### src/rtl/div_sequencer.sv
// div_sequencer: multi-cycle RV32M divide unit for an in-order pipeline.
// Restoring shift-subtract on operand magnitudes, one quotient bit per cycle,
// with sign fix-up applied on the final step. Divide-by-zero and signed
// overflow skip the iteration and complete one cycle after capture.
//
// Ports:
//   clk        rising-edge clock
//   rst        asynchronous active-high reset
//   start      EX stage holds a divide-class instruction
//   func_3     100 DIV, 101 DIVU, 110 REM, 111 REMU (func_3[2]=0 ignored)
//   operand_a  dividend (rs1)
//   operand_b  divisor (rs2)
//   flush      pipeline flush, aborts any operation
//   stall      freeze IF/ID/EX while a divide is pending
//   busy       iteration in progress
//   done       one-cycle pulse, result valid
//   result     quotient or remainder, held until the next completion
module div_sequencer #(
    parameter int XLEN = 32,
    parameter int ITER = XLEN
) (
    input  logic            clk,
    input  logic            rst,
    input  logic            start,
    input  logic [2:0]      func_3,
    input  logic [XLEN-1:0] operand_a,
    input  logic [XLEN-1:0] operand_b,
    input  logic            flush,
    output logic            stall,
    output logic            busy,
    output logic            done,
    output logic [XLEN-1:0] result
);

    localparam int CW = (ITER > 1) ? $clog2(ITER) : 1;

    typedef enum logic [1:0] {IDLE, RUN, DONE} state_t;

    state_t          state_q, state_d;
    logic [CW-1:0]   cnt_q, cnt_d;
    logic [XLEN-1:0] rem_q, rem_d;
    logic [XLEN-1:0] quo_q, quo_d;
    logic [XLEN-1:0] dvs_q, dvs_d;
    logic            is_rem_q, is_rem_d;
    logic            q_neg_q, q_neg_d;
    logic            r_neg_q, r_neg_d;
    logic [XLEN-1:0] result_q, result_d;

    logic            req;
    logic            is_signed;
    logic            a_neg, b_neg;
    logic [XLEN-1:0] a_mag, b_mag;
    logic            div_zero, ovf;

    logic [XLEN:0]   shifted, diff;
    logic            take;
    logic [XLEN-1:0] rem_nx, quo_nx;
    logic [XLEN-1:0] q_fin, r_fin;

    assign req       = start & func_3[2];
    assign is_signed = ~func_3[0];
    assign a_neg     = is_signed & operand_a[XLEN-1];
    assign b_neg     = is_signed & operand_b[XLEN-1];
    assign a_mag     = a_neg ? (-operand_a) : operand_a;
    assign b_mag     = b_neg ? (-operand_b) : operand_b;
    assign div_zero  = (operand_b == '0);
    assign ovf       = is_signed & (operand_a == {1'b1, {(XLEN-1){1'b0}}})
                                 & (operand_b == '1);

    // One restoring step: shift the next dividend bit into the partial
    // remainder and subtract the divisor if it fits. The borrow bit of the
    // XLEN+1 wide difference decides the quotient bit.
    assign shifted = {rem_q, quo_q[XLEN-1]};
    assign diff    = shifted - {1'b0, dvs_q};
    assign take    = ~diff[XLEN];
    assign rem_nx  = take ? diff[XLEN-1:0] : shifted[XLEN-1:0];
    assign quo_nx  = {quo_q[XLEN-2:0], take};
    assign q_fin   = q_neg_q ? (-quo_nx) : quo_nx;
    assign r_fin   = r_neg_q ? (-rem_nx) : rem_nx;

    always_comb begin
        state_d  = state_q;
        cnt_d    = cnt_q;
        rem_d    = rem_q;
        quo_d    = quo_q;
        dvs_d    = dvs_q;
        is_rem_d = is_rem_q;
        q_neg_d  = q_neg_q;
        r_neg_d  = r_neg_q;
        result_d = result_q;
        stall    = 1'b0;
        busy     = 1'b0;
        done     = 1'b0;

        case (state_q)
            IDLE: begin
                if (req && !flush) begin
                    stall    = 1'b1;
                    is_rem_d = func_3[1];
                    q_neg_d  = a_neg ^ b_neg;
                    r_neg_d  = a_neg;
                    rem_d    = '0;
                    quo_d    = a_mag;
                    dvs_d    = b_mag;
                    cnt_d    = '0;
                    if (div_zero) begin
                        result_d = func_3[1] ? operand_a : '1;
                        state_d  = DONE;
                    end else if (ovf) begin
                        result_d = func_3[1] ? '0 : {1'b1, {(XLEN-1){1'b0}}};
                        state_d  = DONE;
                    end else begin
                        state_d  = RUN;
                    end
                end
            end
            RUN: begin
                stall = 1'b1;
                busy  = 1'b1;
                rem_d = rem_nx;
                quo_d = quo_nx;
                cnt_d = cnt_q + CW'(1);
                if (cnt_q == CW'(ITER - 1)) begin
                    result_d = is_rem_q ? r_fin : q_fin;
                    state_d  = DONE;
                end
            end
            DONE: begin
                // The instruction is still in EX this cycle; start is ignored.
                done    = ~flush;
                state_d = IDLE;
            end
            default: state_d = IDLE;
        endcase

        // Flush overrides capture and completion alike.
        if (flush) begin
            state_d  = IDLE;
            result_d = result_q;
        end
    end

    always_ff @(posedge clk or posedge rst) begin
        if (rst) begin
            state_q  <= IDLE;
            cnt_q    <= '0;
            rem_q    <= '0;
            quo_q    <= '0;
            dvs_q    <= '0;
            is_rem_q <= 1'b0;
            q_neg_q  <= 1'b0;
            r_neg_q  <= 1'b0;
            result_q <= '0;
        end else begin
            state_q  <= state_d;
            cnt_q    <= cnt_d;
            rem_q    <= rem_d;
            quo_q    <= quo_d;
            dvs_q    <= dvs_d;
            is_rem_q <= is_rem_d;
            q_neg_q  <= q_neg_d;
            r_neg_q  <= r_neg_d;
            result_q <= result_d;
        end
    end

    assign result = result_q;

endmodule

### config.mk
export PLATFORM = ihp-sg13g2
export DESIGN_NAME = div_sequencer
export DESIGN_NICKNAME = d
export VERILOG_FILES = /design/src/rtl/div_sequencer.sv
export SDC_FILE = /design/constraint.sdc
export NUM_CORES = 1
export LEC_CHECK = 0
export BUFFER_PORTS_ARGS = -buffer_cell sg13g2_buf_2
export CAP_MARGIN = 20
export CORE_ASPECT_RATIO = 1.4
export CORE_MARGIN = 18
export CORE_UTILIZATION = 67
export DETAILED_ROUTE_END_ITERATION = 6
export PLACE_DENSITY = 0.89
export SLEW_MARGIN = 0
export SYNTH_ARGS = -nofsm -noshare
export SYNTH_HDL_FRONTEND = slang
export SYNTH_SLANG_ARGS = --single-unit
### constraint.sdc
create_clock -name clk -period 4.75 [get_ports clk]
set_input_delay 0.95 -clock clk [delete_from_list [all_inputs] [get_ports clk]]
set_output_delay 0.95 -clock clk [all_outputs]
set_load 0.01 [all_outputs]
==> flow_summary.yaml, run 1 <==
sta:
  final-setup-viol-count: 0
  worst_pin_slew_ps: 672
  fmax_mhz: 226
  finalHoldViolCount: 0
  drv_fanout: 1
  maxSlewViolCount: 0
  whs_ps: 283
  min_period_ps: 4430
  rsz0062_at_grt: "false"
  final.setup.tns_ps: 0
  relSlewSlack_pct: 73.2
  skew_ps: 11.2
  fin_crit_sh_pct: 93.2
placed_design:
  portBuffers: 105
  placed_cells: 1757
  hpwl_mm: 40.6
  finalWeightedCongestion: 0.541
cells_and_area:
  antenna_cells: 0
  area_delta_synth_final_pct: 4.66
  fin_nets: 1879
  final.fill_count: 1559
  layout-drive-gt1-share_pct: 9.14
  final_cells: 1816
yosys:
  synthTopCellsByArea: "dfrbpq_1, o21ai_1, buf_1"
  syn_inst: 1788
  yosysSeqAreaShare_pct: 29.6
  ys_ff_latch: 138
  synth_top_flop_cell: "dfrbpq_1"
  syn_nets: 1859
  synthDistinctLibCells: 36
  syn-mean-instance-area_um2: 12.8
  synth.largest_area_cell: "dfrbpq_1"
  yosysWarnings: 1
  synth_top_area_share_pct: 29.6
  syn_area_um2: 22900
setup_path:
  path_max_fanout: 8
  r2r_slack_ps: 320
  crit_path_cell_trace: "xor2_1, nor4_2, nand4_1, a221oi_1, nor3_2, a221oi_1, xnor2_1, buf_1, a21oi_1, nor4_1, nand4_1, buf_1, nor3_2, nand3_1, a21o_1, nand3_1"
  required_ps: 5000
  critPathCaptureType: "flop"
  critical_path_class: "reg2reg"
  start_kind: "flop"
  critPathArrivalTime_ps: 4680
  crit_slowest_cell: "xnor2_1"
  max_stage_delay_ps: 500
die:
  fp.dieH_um: 255
  ios: 106
  dieArea_um2: 48900
  rows: 57
  coreArea_um2: 33500
  n_tap_cell: 0
  die_w_um: 192
  start_util_pct: 68.3
grt:
  grt_pass1_vias: 12200
  grt_pass1_wl_mm: 83.4
  grt_usage_pct: 14.4
  grt_max_degree: 17
  grt-ovfl-total: 0
  antenna_found_initial: 0
power_and_ir_drop:
  p_leak_uw: 0.755
  power_density_nw_per_um2: 292
  vdd_drop_max_uv: 8360
detailed_routing:
  dr_wl_metal4_mm: 6.54
  vias: 13400
  drt_iter0_markers: 1386
  vias_per_cell: 7.39
  drt-metal2-wl_mm: 25.4
  wl_mm: 53.9
  wl_per_cell_um: 29.7
  first_pass_iters: 7
  ant_nets: 0
  drcViolationCount: 0
  route.metal3.wl_mm: 21.9
  top_layer_used: "Metal5"
clock_tree:
  clk_path_buf_depth: 3
  holdBufCountCts: 0
  cts_tree: "built"
  cts-buffers-inserted: 49
  htreeDepth: 5
  clockRootBuffer: "buf_8"
  clkTransAtPathRegs_ps: 30
  clock_sinks: 138
  insertion_delay_ps: 370
  post-cts-setup-buffers: 0
  cts-resized-gates: 0
status:
  status: "finished, violations left"
  violations: "max-fanout violations"
job:
  drv_cap: 0
worst_hold_path:
  hp-class: "reg2reg"
==> sequential cells by signal, summed over array words and instances (netlist names) <==
signal and cells:
rem_q 32, q_neg_q 1, r_neg_q 1, quo_q 32
cnt_q 5, state_q 2, result 32, is_rem_q 1
dvs_q 32
==> layer usage <==
| layer | vias up | GRT usage [%] |
|---|---|---|
| Metal4 | 17 | 1.46 |
| Metal5 | - | 0 |
| Metal3 | 1019 | 20.0 |
| Metal1 | 6176 | - |
| Metal2 | 6201 | 38.3 |
==> per-stage QoR <==
stage | cell area, um2 | utilization (%) | worst slack [ps] | power, uW
final | 23900 | 71.5 | 321 | 7000
after global routing | 23900 | 71.5 | 41.4 | 7340
after CTS | 23900 | 71.5 | 417 | 6880
after detailed placement | 22400 | 66.8 | 552 | 5320
after global placement | 22400 | 66.8 | 638 | 5240
after floorplan | 22900 | - | 1220 | 5080
==> cells by family after synthesis <==
kind of cell,count (synthesis),share of synthesized area [%]
AOI/OAI and AO/OA,476,21.0
xor gates and xnor gates,173,11.0
buffers and inverters,356,12.6
DFF,138,29.6
muxes,13,1.03
and+or+nand+nor,632,24.9
==> synthesized netlist by cell type, types with 8 or more instances <==
master and count:
or4_1 9, a21oi_1 91, xnor2_1 91, nor3_1 46
and2_1 26, buf_2 40, and3_1 8, buf_8 11
buf_4 18, nand3_1 35, nand2_1 160, and4_1 10
nor4_1 31, or2_1 23, xor2_1 82, mux2_1 13
o21ai_1 246, buf_1 194, a22oi_1 55, nor2_1 111
nor2b_1 48, a221oi_1 41, nand2b_1 50, or3_1 14
a21o_1 41, nand4_1 38, dfrbpq_1 138, nand3b_1 14
inv_1 90
==> worst paths after layout <==
| check | startpoint | end | depth (start not counted) |
|---|---|---|---|
| worst max-delay path | rem_q[9] | result[30] | 16 |
| worst min-delay path | result[28] | result[28] | 2 |
| worst max register to register | rem_q[9] | result[30] | 16 |
| worst min register to register | result[28] | result[28] | 2 |
| max in group asynchronous | rst | result[4] | 6 |
| min in group asynchronous | rst | quo_q[22] | 2 |
==> power by group <==
part	switching [uW]	internal, uW
registers	278	2000
logic	2040	1220
clock network	461	1000
total	2780	4220
==> cells in the final DEF, fill, tap and decap left out <==
| cell | count |
|---|---|
| buf_1 | 129 |
| a21o_2 | 1 |
| and2_1 | 26 |
| and3_1 | 8 |
| nand3_1 | 35 |
| mux2_1 | 13 |
| a21oi_2 | 1 |
| inv_1 | 100 |
| buf_16 | 16 |
| a21oi_1 | 91 |
| inv_2 | 1 |
| buf_2 | 105 |
| nor2_1 | 111 |
| nor4_1 | 31 |
| o21ai_1 | 246 |
| nor2b_1 | 48 |
| or4_1 | 9 |
| buf_8 | 33 |
| nor2b_2 | 1 |
| nand2b_1 | 50 |
| xnor2_1 | 91 |
| nand3b_1 | 14 |
| nor4_2 | 5 |
| or3_1 | 14 |
| nand4_1 | 38 |
| a21o_1 | 41 |
| xor2_1 | 82 |
| a221oi_1 | 41 |
| a22oi_1 | 55 |
| or2_1 | 23 |
| and4_1 | 10 |
| nor3_1 | 46 |
| nand2_1 | 160 |
| nor3_2 | 3 |
| dfrbpq_1 | 138 |
==> final cells by class <==
class | count | area, um2 | area share, %
multi-input combinational | 1294 | 13200 | 55.3
timing repair buffer | 234 | 1890 | 7.89
clock inverter | 10 | 54.4 | 0.227
inverter | 91 | 497 | 2.08
clock buffer | 49 | 1500 | 6.28
sequential | 138 | 6760 | 28.2
==> critical path, delay by kind of cell, from the launching register on <==
| family | cells | cell delay (ps) |
|---|---|---|
| AND/OR/NAND/NOR | 8 | 1740 |
| AO/OA/AOI/OAI | 4 | 1100 |
| XOR/XNOR | 2 | 720 |
| buffers and inverters | 2 | 480 |
| flip-flops | 1 | 270 |
Power figures use the tool's default switching activity.
==> run 2: changes to the inputs <==
CORE_UTILIZATION = 40   (was 67)
PLACE_DENSITY = 0.57   (was 0.89)
==> flow_summary.yaml, run 2 (synthesized netlist as in run 1, its figures left out) <==
status:
  status: "finished, violations left"
  violations: "max-fanout violations"
grt:
  grt_usage_pct: 9.68
  grt_pass1_wl_mm: 85.5
  antenna_found_initial: 0
  grt-ovfl-total: 0
  grt_max_degree: 17
  grt_pass1_vias: 12200
detailed_routing:
  drcViolationCount: 0
  wl_mm: 56.4
  ant_nets: 0
  wl_per_cell_um: 30.9
  drt_iter0_markers: 871
  first_pass_iters: 4
  vias: 12400
  vias_per_cell: 6.79
placed_design:
  portBuffers: 105
  finalWeightedCongestion: 0.514
  hpwl_mm: 45.2
setup_path:
  start_kind: "flop"
  crit_path_cell_trace: "xor2_1, nor4_2, nand4_1, a221oi_1, nor3_2, a221oi_1, xnor2_1, buf_1, buf_2, nand3_1, xor2_1, nand3_1, nor4_2, buf_1, mux2_1, a21oi_1, o21ai_1"
  critPathCaptureType: "flop"
  crit_slowest_cell: "a221oi_1"
  required_ps: 4930
  critPathArrivalTime_ps: 4060
  r2r_cells: 17
  path_max_fanout: 8
  max_stage_delay_ps: 400
  critical_path_class: "reg2reg"
sta:
  fin_crit_sh_pct: 81.7
  final-setup-viol-count: 0
  worst_pin_slew_ps: 690
  skew_ps: 11.5
  fmax_mhz: 258
  min_period_ps: 3880
  relSlewSlack_pct: 72.5
  rsz0062_at_grt: "false"
  final.setup.tns_ps: 0
  maxSlewViolCount: 0
  finalHoldViolCount: 0
  drv_fanout: 1
  whs_ps: 285
die:
  ios: 106
  rows: 74
  coreArea_um2: 56400
  dieArea_um2: 76000
  n_tap_cell: 0
  fp.dieH_um: 319
  start_util_pct: 40.6
  die_w_um: 238
cells_and_area:
  antenna_cells: 0
  final_common_cell: "o21ai_1"
  fin_nets: 1884
  final_cell_mix: "o21ai_1, nand2_1, dfrbpq_1, buf_1, nor2_1"
  layout-drive-gt1-share_pct: 9.28
  fin_util_pct: 43.8
  area_delta_synth_final_pct: 7.98
worst_hold_path:
  hp-class: "reg2reg"
  whs_path_depth: 2
job:
  drv_cap: 0
clock_tree:
  clk_path_buf_depth: 3
  clkTransAtPathRegs_ps: 20
  cts-resized-gates: 0
  post-cts-setup-buffers: 0
  insertion_delay_ps: 300
  clockRootBuffer: "buf_16"
  clock_sinks: 138
  cts-buffers-inserted: 49
  cts_tree: "built"
  htreeDepth: 5
  holdBufCountCts: 0
power_and_ir_drop:
  vdd_drop_max_uv: 8080
  power_density_nw_per_um2: 304
  p_leak_uw: 2.11
## run 2: through the flow
stage / instances / instance area [um2] / total power, uW / setup WS (ps)
global placement: 1762 / 22400 / 5400 / 643
CTS: 1821 / 24700 / 7490 / 873
detailed placement: 1762 / 22400 / 5410 / 550
finish: 1821 / 24700 / 7500 / 867
global route: 1821 / 24700 / 7960 / 504
floorplan: 1788 / 22900 / 5080 / 1220
## run 2: final cells by class
type	instances	area (um2)
clock buffers	49	2220
repair buffers	239	1930
multi-input cells	1294	13200
inverters	91	497
flip-flops and latches	138	6760
clock inverters	10	54.4
fillers	3540	31700
## run 2: power breakdown
| group | total, uW | switching [uW] | internal, uW |
|---|---|---|---|
| Sequential | 2280 | 280 | 2000 |
| Combinational | 3180 | 1940 | 1240 |
| Clock | 2040 | 545 | 1500 |
| Total | 7500 | 2760 | 4740 |
## run 2: path summary, 6_finish.rpt
kind,from,endpoint,slack [ps]
min,result[23],result[23],290
max reg2reg,rem_q[9],result[24],870
min in group asynchronous,rst,quo_q[22],990
max,rem_q[9],result[24],870
max in group asynchronous,rst,dvs_q[7],2660
min reg2reg,result[23],result[23],290
## run 2: per-layer routing
layer   wire length (um)  vias to the layer above  GRT usage, %  share of wire (%)
Metal1                 -                     6184             -                  -
Metal3             23400                      368          14.4                 42
Metal4              2620                        2         0.432                4.7
Metal5                45                        -             0              0.080
Metal2             30200                     5811          25.1                 54
## run 2: critical path, delay by kind of cell, from the launching register on
| kind | cells | cell delay [ps] |
|---|---|---|
| simple gates | 6 | 1100 |
| xor+xnor | 3 | 740 |
| compound gates | 4 | 930 |
| flops | 1 | 250 |
| mux | 1 | 190 |
| buf+inv | 3 | 530 |
==> run 3: changes to the inputs <==
clock period = 3.9 ns   (was 4.75 ns; I/O delays follow)
==> flow_summary.yaml, run 3 (synthesized netlist as in run 1, its figures left out) <==
grt:
  grtUsagemetal4_pct: 0.222
  grt_pass1_wl_mm: 84.3
  grt_usage_pct: 9.57
  grt-ovfl-total: 0
  use_metal2_pct: 25.4
  grt_max_degree: 17
  busiest_layer: "Metal2"
  antenna_found_initial: 0
  grt_pass1_vias: 11900
  metal3_usage_pct: 14.0
detailed_routing:
  drt_iter0_markers: 755
  wl_mm: 55.6
  vias_per_cell: 6.65
  drcViolationCount: 0
  vias: 12400
  wl_per_cell_um: 29.9
  ant_nets: 0
  first_pass_iters: 4
cells_and_area:
  antenna_cells: 0
  layout-drive-gt1-share_pct: 9.46
  final_area_um2: 25000
  area_delta_synth_final_pct: 9.35
  final_cells: 1861
  final_common_cell: "o21ai_1"
  final_cell_mix: "o21ai_1, buf_1, nand2_1, dfrbpq_1, buf_2"
  fin_nets: 1924
status:
  status: "finished, violations left"
  violations: "max-fanout violations"
setup_path:
  critPathCaptureType: "flop"
  critPathArrivalTime_ps: 3730
  critical_path_class: "reg2reg"
  required_ps: 4070
  r2r_cells: 18
  start_kind: "flop"
  path_max_fanout: 8
clock_tree:
  cts_tree: "built"
  clk_path_buf_depth: 3
  htreeDepth: 5
  clock_sinks: 138
  cts-buffers-inserted: 49
  clkTransAtPathRegs_ps: 20
  insertion_delay_ps: 300
  clockRootBuffer: "buf_16"
  cts-resized-gates: 0
die:
  die_w_um: 238
  rows: 74
  coreArea_um2: 56400
  ios: 106
  start_util_pct: 40.6
  dieArea_um2: 76000
  fp.dieH_um: 319
  n_tap_cell: 0
sta:
  fin_crit_sh_pct: 91.1
  maxSlewViolCount: 0
  final.setup.tns_ps: 0
  rsz0062_at_grt: "false"
  worst_pin_slew_ps: 538
  fmax_mhz: 281
  relSlewSlack_pct: 78.6
  skew_ps: 9.86
  finalHoldViolCount: 0
  final-setup-viol-count: 0
  drv_fanout: 1
  min_period_ps: 3550
placed_design:
  place_area_um2: 22700
  finalWeightedCongestion: 0.511
  placed_cells: 1801
  hpwl_mm: 45.3
  portBuffers: 105
worst_hold_path:
  hp-class: "reg2reg"
  whs_path_depth: 2
power_and_ir_drop:
  vdd_drop_max_uv: 12600
  p_leak_uw: 2.09
  power_density_nw_per_um2: 375
job:
  drv_cap: 0
## run 3: cell count changes in the layout (fill, tap and decap cells not counted)
cell   delta
buf_4     +2
buf_1    +33
buf_2     +5
## run 3: metrics by stage
| stage | hold slack, ps | utilization, % | total power, uW | setup slack, ps |
|---|---|---|---|---|
| 2_1_floorplan | 271 | - | 6190 | 544 |
| 5_1_grt | 301 | 44.4 | 9950 | 50.9 |
| 4_1_cts | 283 | 44.4 | 9380 | 137 |
| 6_report | 282 | 44.4 | 9380 | 347 |
| 3_5_place_dp | 277 | 40.3 | 6870 | 146 |
| 3_3_place_gp | 275 | 40.3 | 6830 | 176 |
## run 3: critical path: stages (launching register included)
cell,delay (ps)
dfrbpq_1,270
xor2_1,220
nor4_2,270
nand4_1,190
a221oi_1,230
nor3_2,110
a221oi_1,300
xnor2_1,210
buf_1,210
buf_2,180
nor3_1,120
nand3b_1,110
nand4_1,190
buf_4,150
o21ai_1,110
xnor2_1,100
a221oi_1,270
buf_2,150
a21o_1,70
## run 3: power breakdown
| part | internal (uW) | switching [uW] | total [uW] |
|---|---|---|---|
| Combinational | 1710 | 2420 | 4140 |
| Sequential | 2430 | 332 | 2770 |
| Clock | 1820 | 650 | 2480 |
| Total | 5970 | 3410 | 9380 |
## run 3: final timing paths
path / to / start / slack, ps
setup / recovery: result[19] / rem_q[9] / 350
hold / removal: result[9] / result[9] / 280
setup reg to reg: result[19] / rem_q[9] / 350
hold reg to reg: result[9] / result[9] / 280
max in group asynchronous: quo_q[6] / rst / 2060
min in group asynchronous: quo_q[21] / rst / 890
## run 3: layout make-up
type	count	area, um2
clock buffers	49	2220
inverters	91	497
repair buffers	279	2240
clock inverters	10	54.4
fillers	3550	31400
flip-flops and latches	138	6760
multi-input cells	1294	13200
## run 3: what timing repair did
| item | CTS | global route |
|---|---|---|
| setup buffers | 0 | 1 |
| setup endpoints to repair | 0 | 18 |
| hold buffers | 0 | 0 |
## run 3: layer usage
| layer | wire length (um) | vias to the layer above |
|---|---|---|
| Metal1 | - | 6265 |
| Metal4 | 2680 | 0 |
| Metal2 | 29900 | 5731 |
| Metal5 | 0 | - |
| Metal3 | 23000 | 383 |
